[src/rtl/tiny_risc_v_pkg.sv]
// Shared constants and types for the tiny_risc_v memory sequencer.
package tiny_risc_v_pkg;

  localparam int unsigned ADDR_W = 8;
  localparam int unsigned DATA_W = 32;

  // Requester IDs; also used as bit positions in the request/grant vectors
  localparam logic PORT_IF = 1'b0;
  localparam logic PORT_D  = 1'b1;

  // Latency counter width; holds RD_LAT values 1..3
  localparam int unsigned CNT_W = 2;

  typedef enum logic {
    IDLE,
    RD_WAIT
  } arb_state_t;

endpackage

[src/rtl/tiny_mem_arbiter_if.sv]
// Requester and RAM-side signal bundle for tiny_mem_arbiter.
interface tiny_mem_arbiter_if
  import tiny_risc_v_pkg::*;
  ();

  // fetch port
  logic              if_req;
  logic [ADDR_W-1:0] if_addr;
  logic              if_gnt;
  logic              if_rvalid;
  logic [DATA_W-1:0] if_rdata;

  // data port
  logic              d_req;
  logic              d_we;
  logic [ADDR_W-1:0] d_addr;
  logic [DATA_W-1:0] d_wdata;
  logic              d_gnt;
  logic              d_rvalid;
  logic [DATA_W-1:0] d_rdata;

  // RAM pins
  logic [ADDR_W-1:0] address;
  logic [DATA_W-1:0] data;
  logic              wren;
  logic [DATA_W-1:0] q;

  // Arbiter side
  modport slave (
    input  if_req, if_addr, d_req, d_we, d_addr, d_wdata, q,
    output if_gnt, if_rvalid, if_rdata, d_gnt, d_rvalid, d_rdata,
    output address, data, wren
  );

  // Core + RAM side
  modport master (
    output if_req, if_addr, d_req, d_we, d_addr, d_wdata, q,
    input  if_gnt, if_rvalid, if_rdata, d_gnt, d_rvalid, d_rdata,
    input  address, data, wren
  );

endinterface

[src/rtl/tiny_mem_arbiter_rr_arb2.sv]
// Two-request round-robin picker; owns the last-granted pointer.
module rr_arb2
  import tiny_risc_v_pkg::*;
(
  input  logic       clock,
  input  logic       rst,
  input  logic [1:0] req,
  input  logic       adv,
  output logic [1:0] gnt
);

  logic last_q;
  logic last_d;

  // Pick a winner when allowed to advance; on a tie the port not granted last wins
  always_comb begin
    gnt    = 2'b00;
    last_d = last_q;
    if (adv) begin
      if (req == 2'b11) begin
        if (last_q == PORT_IF) gnt[PORT_D] = 1'b1;
        else                   gnt[PORT_IF] = 1'b1;
      end else begin
        gnt = req;
      end
    end
    if (gnt[PORT_D])       last_d = PORT_D;
    else if (gnt[PORT_IF]) last_d = PORT_IF;
  end

  // Pointer register; reset favours data on the first tie
  always_ff @(posedge clock) begin
    if (rst) last_q <= PORT_IF;
    else     last_q <= last_d;
  end

endmodule

[src/rtl/tiny_mem_arbiter.sv]
// Shares one single-port synchronous RAM between a fetch port and a data port.
module tiny_mem_arbiter
  import tiny_risc_v_pkg::*;
#(
  parameter int unsigned ADDR_W = tiny_risc_v_pkg::ADDR_W,
  parameter int unsigned DATA_W = tiny_risc_v_pkg::DATA_W,
  parameter int unsigned RD_LAT = 1
) (
  input  logic               clock,
  input  logic               rst,
  tiny_mem_arbiter_if.slave  bus
);

  arb_state_t        state_q, state_d;
  logic [CNT_W-1:0]  cnt_q, cnt_d;
  logic              owner_q, owner_d;
  logic              if_rvalid_q, if_rvalid_d;
  logic              d_rvalid_q, d_rvalid_d;
  logic [DATA_W-1:0] if_rdata_q, if_rdata_d;
  logic [DATA_W-1:0] d_rdata_q, d_rdata_d;

  logic [1:0]        req;
  logic [1:0]        gnt;
  logic              adv;
  logic [ADDR_W-1:0] addr_c;
  logic [DATA_W-1:0] data_c;
  logic              wren_c;

  assign req = {bus.d_req, bus.if_req};
  assign adv = (state_q == IDLE);

  rr_arb2 u_arb (
    .clock (clock),
    .rst   (rst),
    .req   (req),
    .adv   (adv),
    .gnt   (gnt)
  );

  // Next state, RAM muxing and read-data capture
  always_comb begin
    state_d     = state_q;
    cnt_d       = cnt_q;
    owner_d     = owner_q;
    if_rvalid_d = 1'b0;
    d_rvalid_d  = 1'b0;
    if_rdata_d  = if_rdata_q;
    d_rdata_d   = d_rdata_q;
    addr_c      = '0;
    data_c      = '0;
    wren_c      = 1'b0;
    case (state_q)
      IDLE: begin
        if (gnt[PORT_D]) begin
          addr_c = bus.d_addr;
          data_c = bus.d_wdata;
          if (bus.d_we) begin
            wren_c = 1'b1;
          end else begin
            state_d = RD_WAIT;
            owner_d = PORT_D;
            cnt_d   = CNT_W'(RD_LAT);
          end
        end else if (gnt[PORT_IF]) begin
          addr_c  = bus.if_addr;
          state_d = RD_WAIT;
          owner_d = PORT_IF;
          cnt_d   = CNT_W'(RD_LAT);
        end
      end
      RD_WAIT: begin
        cnt_d = cnt_q - CNT_W'(1);
        // q is valid in the cycle the counter reads 1
        if (cnt_q == CNT_W'(1)) begin
          state_d = IDLE;
          if (owner_q == PORT_D) begin
            d_rdata_d  = bus.q;
            d_rvalid_d = 1'b1;
          end else begin
            if_rdata_d  = bus.q;
            if_rvalid_d = 1'b1;
          end
        end
      end
    endcase
  end

  // State, counter, owner and read-data registers
  always_ff @(posedge clock) begin
    if (rst) begin
      state_q     <= IDLE;
      cnt_q       <= '0;
      owner_q     <= PORT_IF;
      if_rvalid_q <= 1'b0;
      d_rvalid_q  <= 1'b0;
      if_rdata_q  <= '0;
      d_rdata_q   <= '0;
    end else begin
      state_q     <= state_d;
      cnt_q       <= cnt_d;
      owner_q     <= owner_d;
      if_rvalid_q <= if_rvalid_d;
      d_rvalid_q  <= d_rvalid_d;
      if_rdata_q  <= if_rdata_d;
      d_rdata_q   <= d_rdata_d;
    end
  end

  assign bus.if_gnt    = gnt[PORT_IF];
  assign bus.d_gnt     = gnt[PORT_D];
  assign bus.address   = addr_c;
  assign bus.data      = data_c;
  assign bus.wren      = wren_c;
  assign bus.if_rvalid = if_rvalid_q;
  assign bus.if_rdata  = if_rdata_q;
  assign bus.d_rvalid  = d_rvalid_q;
  assign bus.d_rdata   = d_rdata_q;

endmodule

[src/flat_wrapper.sv]
// flat-port wrapper written by rule: the top's interface ports become plain ports
module tiny_mem_arbiter_flat import tiny_risc_v_pkg::*;
#(
  parameter int unsigned ADDR_W = tiny_risc_v_pkg::ADDR_W,
  parameter int unsigned DATA_W = tiny_risc_v_pkg::DATA_W,
  parameter int unsigned RD_LAT = 1
)
  (clock, rst, bus_if_req, bus_if_addr, bus_d_req, bus_d_we, bus_d_addr, bus_d_wdata, bus_q, bus_if_gnt, bus_if_rvalid, bus_if_rdata, bus_d_gnt, bus_d_rvalid, bus_d_rdata, bus_address, bus_data, bus_wren);
  tiny_mem_arbiter_if bus_i ();
  input  logic clock;
  input  logic rst;
  input wire logic [$bits(bus_i.if_req)-1:0] bus_if_req;
  input wire logic [$bits(bus_i.if_addr)-1:0] bus_if_addr;
  input wire logic [$bits(bus_i.d_req)-1:0] bus_d_req;
  input wire logic [$bits(bus_i.d_we)-1:0] bus_d_we;
  input wire logic [$bits(bus_i.d_addr)-1:0] bus_d_addr;
  input wire logic [$bits(bus_i.d_wdata)-1:0] bus_d_wdata;
  input wire logic [$bits(bus_i.q)-1:0] bus_q;
  output wire logic [$bits(bus_i.if_gnt)-1:0] bus_if_gnt;
  output wire logic [$bits(bus_i.if_rvalid)-1:0] bus_if_rvalid;
  output wire logic [$bits(bus_i.if_rdata)-1:0] bus_if_rdata;
  output wire logic [$bits(bus_i.d_gnt)-1:0] bus_d_gnt;
  output wire logic [$bits(bus_i.d_rvalid)-1:0] bus_d_rvalid;
  output wire logic [$bits(bus_i.d_rdata)-1:0] bus_d_rdata;
  output wire logic [$bits(bus_i.address)-1:0] bus_address;
  output wire logic [$bits(bus_i.data)-1:0] bus_data;
  output wire logic [$bits(bus_i.wren)-1:0] bus_wren;
  assign bus_i.if_req = bus_if_req;
  assign bus_i.if_addr = bus_if_addr;
  assign bus_i.d_req = bus_d_req;
  assign bus_i.d_we = bus_d_we;
  assign bus_i.d_addr = bus_d_addr;
  assign bus_i.d_wdata = bus_d_wdata;
  assign bus_i.q = bus_q;
  assign bus_if_gnt = bus_i.if_gnt;
  assign bus_if_rvalid = bus_i.if_rvalid;
  assign bus_if_rdata = bus_i.if_rdata;
  assign bus_d_gnt = bus_i.d_gnt;
  assign bus_d_rvalid = bus_i.d_rvalid;
  assign bus_d_rdata = bus_i.d_rdata;
  assign bus_address = bus_i.address;
  assign bus_data = bus_i.data;
  assign bus_wren = bus_i.wren;
  tiny_mem_arbiter #(.ADDR_W(ADDR_W), .DATA_W(DATA_W), .RD_LAT(RD_LAT)) u_core (.clock(clock), .rst(rst), .bus(bus_i));
endmodule
[config.mk]
export PLATFORM = ihp-sg13g2
export DESIGN_NAME = tiny_mem_arbiter_flat
export DESIGN_NICKNAME = d
export VERILOG_FILES = /design/src/rtl/tiny_risc_v_pkg.sv /design/src/rtl/tiny_mem_arbiter_if.sv /design/src/rtl/tiny_mem_arbiter_rr_arb2.sv /design/src/rtl/tiny_mem_arbiter.sv /design/src/flat_wrapper.sv
export SDC_FILE = /design/constraint.sdc
export NUM_CORES = 1
export LEC_CHECK = 0
export BUFFER_PORTS_ARGS = -buffer_cell sg13g2_buf_1
export CAP_MARGIN = 10
export CORE_MARGIN = 20
export CORE_UTILIZATION = 52
export CTS_CLUSTER_SIZE = 4
export DETAILED_ROUTE_END_ITERATION = 10
export HOLD_SLACK_MARGIN = 0.06
export PLACE_DENSITY = 0.88
export SLEW_MARGIN = 20
export SYNTH_ARGS = -nofsm -noshare
export SYNTH_HDL_FRONTEND = slang
export SYNTH_SLANG_ARGS = --single-unit
[constraint.sdc]
create_clock -name clock -period 2.19 [get_ports clock]
set_input_delay 0.1095 -clock clock [delete_from_list [all_inputs] [get_ports clock]]
set_output_delay 0.1095 -clock clock [all_outputs]
set_load 0.02 [all_outputs]
==> results of run 1 <==
## where the power goes
group	internal, mW	switching, mW	total, mW
Combinational	0.142	0.216	0.358
Sequential	1.80	0.0145	1.82
Clock	0.562	0.357	0.919
## cell type report
class	instances	area, µm²	area share [%]
sequential	71	3478	36.81
clock buffer	17	391.9	4.147
clock inverter	9	48.99	0.5184
inverter	11	59.88	0.6336
timing repair buffer	266	2253	23.85
multi-input combinational	261	2702	28.59
tie	71	515.3	5.453
## through the flow
stage	instance area, µm²	setup WS (ns)	utilization [%]
after CTS	9449	0.5717	76.42
after global placement	8437	0.8953	68.23
final	9449	0.5813	76.42
after global routing	9449	0.4174	76.42
after detailed placement	8437	0.7449	68.23
after floorplan	7151	1.245	-
## cell families after synthesis
kind of cell           count (synthesis)  share of synthesized area, %
and+or+nand+nor                      182                         24.58
AOI/OAI and AO/OA                     79                         16.08
DFF                                   71                         52.37
buffers and inverters                 39                         6.856
other                                  1                        0.1093
## cells in the final DEF (no fill, tap or decap)
| cell | instances |
|---|---|
| a22oi_1 | 8 |
| a221oi_1 | 2 |
| or2_2 | 1 |
| buf_2 | 3 |
| dfrbpq_1 | 71 |
| dlygate4sd3_1 | 35 |
| buf_4 | 1 |
| tiehi | 71 |
| nand2_2 | 60 |
| nor2b_1 | 3 |
| buf_1 | 228 |
| inv_1 | 20 |
| a21oi_2 | 60 |
| nor3_1 | 2 |
| buf_8 | 16 |
| nand3b_1 | 1 |
| nand2_1 | 69 |
| a21oi_1 | 8 |
| nor2_2 | 2 |
| and2_1 | 34 |
| nand2b_1 | 4 |
| nor2_1 | 6 |
| o21ai_1 | 1 |
## cell usage after synthesis
master	number	area share, %
a21oi_1	8	1.1
a21oi_2	60	13
a221oi_1	2	0.44
a22oi_1	8	1.3
and2_1	34	4.6
buf_1	11	1.2
buf_2	4	0.55
buf_4	3	0.66
buf_8	10	3.6
dfrbpq_1	71	52
inv_1	11	0.90
nand2_1	69	7.5
nand2_2	60	9.8
nand2b_1	4	0.55
nand3b_1	1	0.19
nor2_1	6	0.66
nor2_2	2	0.33
nor2b_1	3	0.41
nor3_1	2	0.27
o21ai_1	1	0.14
or2_2	1	0.16
tiehi	1	0.11
## per-layer routing
metal / track usage, % / part of all wire [%] / vias to the layer above / routed length (µm)
Metal3: 15.48 / 44 / 89 / 7633
Metal2: 27.17 / 54 / 1541 / 9483
Metal1: - / - / 1838 / -
Metal4: 0 / 2.3 / 0 / 399
Metal5: 0 / 0 / - / 0
## sequential cells by signal, indices dropped and copies added (netlist names)
| name | count |
|---|---|
| u_core.u_arb.last_q | 1 |
| u_core.bus.if_rvalid | 1 |
| u_core.cnt_q | 2 |
| u_core.state_q | 1 |
| u_core.owner_q | 1 |
| u_core.bus.if_rdata | 32 |
| u_core.bus.d_rvalid | 1 |
| u_core.bus.d_rdata | 32 |
## worst paths after layout
check | cells after the start | from | endpoint | slack [ns]
hold / removal | 4 | bus_if_req | u_core.u_arb.last_q | 0.09
setup reg to reg | 6 | u_core.state_q | u_core.bus.if_rdata[26] | 0.75
hold reg to reg | 2 | u_core.bus.d_rdata[0] | u_core.bus.d_rdata[0] | 0.30
setup / recovery | 7 | u_core.state_q | bus_address[5] | 0.58
## critical path: stages (launching register included)
cell      delay, ns
dfrbpq_1       0.22
nand2b_1       0.12
a21oi_1        0.18
buf_1          0.19
buf_1          0.18
a22oi_1        0.12
inv_1          0.05
buf_1          0.12
## what timing repair did
item                      in CTS  in global routing
gates resized for setup        0                  0
hold endpoints to repair      66                  0
hold buffers                  35                  0
==> impl_metrics.ini, run 1 <==
[yosys]
synth_area_per_cell_um2 = 17.86
synthDistinctLibCells = 22
synthCells = 372
syn_area_mm2 = 0.006643
ys_ff_latch = 71
yosysWarningCount = 1
seq_area_frac_synth_pct = 52.37

[sta]
setup_violations = 0
worst_pin_slew_ns = 0.2734
min_period_ns = 1.609
drv_slew = 0
finalCritPeriodShare_pct = 73.46
final.setup_skew_ns = 0.006631
drv_fanout = 1
relSlewSlack_pct = 89.10
setup_tns_ns = 0
finalHoldViolCount = 0
rsz0062_at_grt = false
timing.hold.ws_ns = 0.09175
fmax_mhz = 621.6

[clock_tree]
clockBufferDepth = 2
cts_max_level = 4
cts-root-buf = buf_4
cts_sinks = 71
insertion_delay_ns = 0.33
cts_tree = built
cts_buffers = 17
cts_setup_buffers = 0
clk_pin_slew_ns = 0.03

[status]
violations = fanout limit
status = finished, violations left

[global_routing]
grt_pass1_wl_um = 26760
overflow = 0
track_usage_pct = 10.31
antenna_found_initial = 0
grt_max_degree = 17
first_global_vias = 3613

[detailed_routing]
firstDrtPassIters = 4
wire_per_inst_um = 24.81
viasPerCell = 4.912
postRouteAntennaNets = 0
drc = 0
wl_um = 17520
drt_iter0_markers = 125
vias = 3468

[final_layout]
syn2layout_area_growth_pct = 42.26
antenna_cells = 0
fillers = 516
drive_above_1_share_pct = 20.25
layout.cells.non_filler = 706
nNetsFinal = 784

[placement]
gp_congestion = 0.6617
port_buffers = 193
dp_cells = 645
hpwl_um = 14130

[power]
p_leak_nw = 248.2
pwr_density_cell_mw_per_mm2 = 327.4
ir_drop_mv = 3.022
fin_total_pwr_mw = 3.094

[worst_setup_path]
worstSetupStartpointType = register
cp.arrival_ns = 1.50
critPathKind = register to output port
required_ns = 2.08
worst_setup_path_end_kind = output port
critPathMaxFanout = 8

[min_path]
hold_path.class = input pin to register

[floorplan]
start_util_pct = 53.72
ios = 194
die-area_mm2 = 0.02342
n_tap_cell = 0
die_h_um = 153.0
fp.dieW_um = 153.0
rows = 29
core_mm2 = 0.01237

[flow_run]
cap_violations = 0
(Power assumes the default switching activity.)
==> inputs of run 2 (changes only) <==
- ABC_AREA: unset -> 1
- CORE_UTILIZATION: 52 -> 42
- PLACE_DENSITY: 0.88 -> 0.78
- clock period: 2.19 -> 1.3 ns (I/O delays scaled with it)
==> impl_metrics.ini, run 2 <==
[yosys]
synthDistinctLibCells = 18
synth_xor_area_share_pct = 0
syn_area_mm2 = 0.006038
yosys.area.top_type_share_pct = 57.60
synthCells = 384
synth_compound_area_share_pct = 21.72
ys_ff_latch = 71
synth_comb_area_leader = compound AO/OA/AOI/OAI gates
yosysWarningCount = 1
seq_area_frac_synth_pct = 57.60
ys.flop_type = dfrbpq_1
yosysMostFrequentCell = inv_1
synth_common_cells = inv_1, o21ai_1, dfrbpq_1
synth_area_per_cell_um2 = 15.72
synth_top_area_cell = dfrbpq_1
netlist_top_cells_area = dfrbpq_1, o21ai_1, a21oi_1, inv_1, nor2b_1
synth_simple_gate_area_share_pct = 8.323
yosys-mux-area-fraction_pct = 0

[sta]
worst_slack_ns = 0.06428
timing.hold.ws_ns = 0.1106
relSlewSlack_pct = 92.40
min_period_ns = 1.236
finalCritPeriodShare_pct = 95.06
drv_slew = 0
setup_violations = 0
drv_fanout = 1
fmax_mhz = 809.2
final.setup_skew_ns = 0.004684
finalHoldViolCount = 0
worst_pin_slew_ns = 0.1906

[flow_run]
cap_violations = 0

[floorplan]
die_h_um = 159.9
core_mm2 = 0.01401
die-area_mm2 = 0.02557
rows = 31
ios = 194
n_tap_cell = 0
start_util_pct = 43.11
fp.dieW_um = 159.9

[final_layout]
most-common-layout-cells = buf_1, inv_1, o21ai_1
nNetsFinal = 804
final_common_cell = buf_1
syn2layout_area_growth_pct = 50.78
antenna_cells = 0
drive_above_1_share_pct = 7.576

[detailed_routing]
wl_metal2_um = 8691
drt_iter0_markers = 149
dr_wl_metal3_um = 7361
wl_um = 16650
viasPerCell = 4.935
wire_per_inst_um = 22.93
drc = 0
postRouteAntennaNets = 0
vias = 3583
metal4_wirelength_um = 596
firstDrtPassIters = 4

[power]
pwr_density_cell_mw_per_mm2 = 586.1
p_leak_nw = 367.3
ir_drop_mv = 26.86

[global_routing]
overflow = 0
grt_max_degree = 17
track_usage_pct = 8.836
antenna_found_initial = 0
grt_pass1_wl_um = 24930
first_global_vias = 3446

[clock_tree]
cts-root-buf = buf_4
insertion_delay_ns = 0.33
cts_tree = built
cts_buffers = 17
clockBufferDepth = 2
cts_sinks = 71
cts_max_level = 4
clk_pin_slew_ns = 0.03

[worst_setup_path]
worstSetupStartpointType = input pin
reg2reg_depth = 5
required_ns = 1.24
critPathMaxFanout = 8
worst_setup_path_end_kind = output port
critPathKind = input pin to output port
cp.arrival_ns = 1.17

[placement]
place_ws_ns = 0.2307
gp_congestion = 0.6567
port_buffers = 193
hpwl_um = 13290

[min_path]
holdPathStages = 5
hold_path.class = input pin to register

[status]
status = finished, violations left
violations = fanout limit
run 2: cell types whose count changed in the layout (fill, tap and decap cells not counted), moves of 57 or more:
| cell | before | now |
|---|---|---|
| o21ai_1 | 1 | 75 |
| inv_1 | 20 | 90 |
| a21oi_1 | 8 | 68 |
| a21oi_2 | 60 | 0 |
| nand2_2 | 60 | 1 |
| nand2_1 | 69 | 12 |
run 2: final cells by class:
cell class,instances,area (µm²)
fill,701,4901
timing repair buffer,272,2379
clock buffer,17,391.9
clock inverter,9,48.99
tie,71,515.3
inverter,84,462.7
multi-input combinational,202,1827
sequential,71,3480
run 2: kinds of logic (layout without fill, tap and decap cells):
| family | Yosys count | count (layout) |
|---|---|---|
| DFF | 71 | 71 |
| and+or+nand+nor | 58 | 58 |
| other | 1 | 71 |
| buffers and inverters | 110 | 382 |
| AOI/OAI and AO/OA | 144 | 144 |
run 2: layer usage:
metal / share of wire (%) / global-route usage [%] / up-vias
Metal3: 44 / 13.19 / 118
Metal2: 52 / 23.34 / 1590
Metal1: - / - / 1875
Metal4: 3.6 / 0.05313 / 0
Metal5: 0 / 0 / -
run 2: worst paths after layout:
kind	startpoint	slack, ns	end
worst max-delay path	bus_d_req	0.06	bus_data[13]
worst min-delay path	bus_d_we	0.11	u_core.state_q
worst max register to register	u_core.state_q	0.10	u_core.owner_q
worst min register to register	u_core.bus.d_rdata[4]	0.28	u_core.bus.d_rdata[4]
run 2: what timing repair did:
| item | in CTS | in global routing |
|---|---|---|
| setup buffers | 0 | 2 |
| hold buffers | 36 | 0 |
| pin swaps | 0 | 1 |
| hold endpoints to repair | 70 | 0 |
| gates resized for setup | 16 | 12 |
| setup endpoints to repair | 27 | 34 |
run 2: per-stage QoR:
step / cells / instance area [µm²] / power, mW / setup TNS, ns / util (%)
global route: 726 / 9105 / 5.528 / -0.002702 / 65.01
global placement: 662 / 7994 / 3.706 / 0 / 57.08
finish: 726 / 9105 / 5.336 / 0 / 65.01
CTS: 724 / 9056 / 5.349 / 0 / 64.66
detailed placement: 662 / 7994 / 3.724 / 0 / 57.08
floorplan: 454 / 6546 / 3.492 / 0 / -
run 2: power by group:
group,internal (mW),total [mW],switching [mW]
registers,3.09,3.12,0.0367
logic,0.272,0.672,0.400
clock network,0.947,1.54,0.594
total,4.31,5.34,1.03
run 2: critical path, stage by stage:
cell and delay (ns):
dlygate4sd3_1 0.35, buf_1 0.08, inv_1 0.04, nor2_2 0.07
and2_2 0.12, inv_2 0.04, buf_4 0.09, buf_4 0.09
nor2b_1 0.09, buf_2 0.13
==> inputs of run 3 (changes only) <==
- CORE_UTILIZATION: 42 -> 50
- GPL_ROUTABILITY_DRIVEN: unset -> 0
- PLACE_DENSITY: 0.78 -> 0.87
- clock period: 1.3 -> 1.5 ns (I/O delays scaled with it)
==> impl_metrics.ini, run 3 (synthesis gave the netlist of run 2 again) <==
[status]
status = finished, violations left
violations = fanout limit

[detailed_routing]
wl_um = 17940
wire_per_inst_um = 24.41
vias = 3750
drc = 0
postRouteAntennaNets = 0
drt_iter0_markers = 273
firstDrtPassIters = 4
viasPerCell = 5.102

[final_layout]
final-seq-area_mm2 = 0.003478
final_common_cell = buf_1
post-route-util_pct = 78.65
layout.cells.non_filler = 735
fillers = 451
most-common-layout-cells = buf_1, inv_1, o21ai_1
drive_above_1_share_pct = 3.946
multiInputGateArea_mm2 = 0.001814
antenna_cells = 0
nNetsFinal = 813
syn2layout_area_growth_pct = 50.87

[worst_setup_path]
worst_setup_path_end_kind = output port
critPathKind = input pin to output port
worstSetupStartpointType = input pin
required_ns = 1.42
cp.arrival_ns = 1.30
critPathMaxFanout = 8

[sta]
drv_slew = 0
min_period_ns = 1.371
finalHoldViolCount = 0
setup_violations = 0
finalCritPeriodShare_pct = 91.42
setup_tns_ns = 0
rsz0062_at_grt = false
relSlewSlack_pct = 92.56
timing.hold.ws_ns = 0.2846
drv_fanout = 1
final.setup_skew_ns = 0.007133
fmax_mhz = 729.2
worst_pin_slew_ns = 0.1866

[placement]
port_buffers = 193
dp_cells = 672
hpwl_um = 13660

[clock_tree]
cts_sinks = 71
insertion_delay_ns = 0.33
cts_tree = built
cts-root-buf = buf_4
cts_max_level = 4
cts_buffers = 17
clockBufferDepth = 2
clk_pin_slew_ns = 0.03

[flow_run]
cap_violations = 0

[global_routing]
track_usage_pct = 10.96
overflow = 0
grt_pass1_wl_um = 26550
first_global_vias = 3587
grt_max_degree = 17
antenna_found_initial = 0

[floorplan]
fp.dieW_um = 149.9
start_util_pct = 52.13
die_h_um = 149.9
core_mm2 = 0.01158
n_tap_cell = 0
rows = 28
ios = 194
die-area_mm2 = 0.02247

[power]
pwr_density_cell_mw_per_mm2 = 509.6
p_leak_nw = 226.1
fin_total_pwr_mw = 4.643
ir_drop_mv = 9.019

[min_path]
hold_path.class = register to register
-- run 3: path summary, 6_finish.rpt --
check | cells after the start | start | to | slack [ns]
setup / recovery | 10 | bus_d_req | bus_data[28] | 0.13
hold / removal | 2 | u_core.bus.if_rdata[13] | u_core.bus.if_rdata[13] | 0.28
setup reg to reg | 9 | u_core.cnt_q[0] | u_core.bus.if_rdata[7] | 0.16
hold reg to reg | 2 | u_core.bus.if_rdata[13] | u_core.bus.if_rdata[13] | 0.28
-- run 3: repair_timing --
action,4_1_cts,5_1_grt
hold buffers,37,0
hold endpoints to repair,70,0
resized for setup,0,1
setup buffers,0,0
setup endpoints to repair,0,8
-- run 3: worst max-delay path, stage by stage --
cell and delay [ns]:
dlygate4sd3_1 0.35, buf_1 0.09, inv_1 0.04, nor2_2 0.08, and2_1 0.13, inv_2 0.05, buf_1 0.13, buf_2 0.14
nor2b_1 0.07, buf_1 0.14
-- run 3: final cells by class --
cell class / count / share of cell area (%)
clock inverter: 9 / 0.5377
clock buffer: 17 / 4.302
tie: 71 / 5.656
sequential: 71 / 38.18
timing repair buffer: 281 / 26.33
multi-input combinational: 202 / 19.92
inverter: 84 / 5.079
-- run 3: power breakdown --
group | switching [mW] | internal [mW] | total [mW]
sequential | 0.0321 | 2.67 | 2.71
clock | 0.532 | 0.820 | 1.35
combinational | 0.357 | 0.226 | 0.583
total | 0.921 | 3.72 | 4.64
-- run 3: metrics by stage --
step                      cell area [µm²]  setup slack [ns]
after global placement               8056            0.4229
after CTS                            9108           0.08129
after floorplan                      6546            0.6281
after detailed placement             8063            0.2610
final                                9110            0.1287
after global routing                 9110          0.008842
-- run 3: metal layers --
metal   vias up  global-route usage, %  wire length [µm]
Metal2     1694                  29.63              9359
Metal1     1905                      -                 -
Metal4        0                 0.5835              1010
Metal3      151                  15.44              7571
Metal5        -                      0                 0
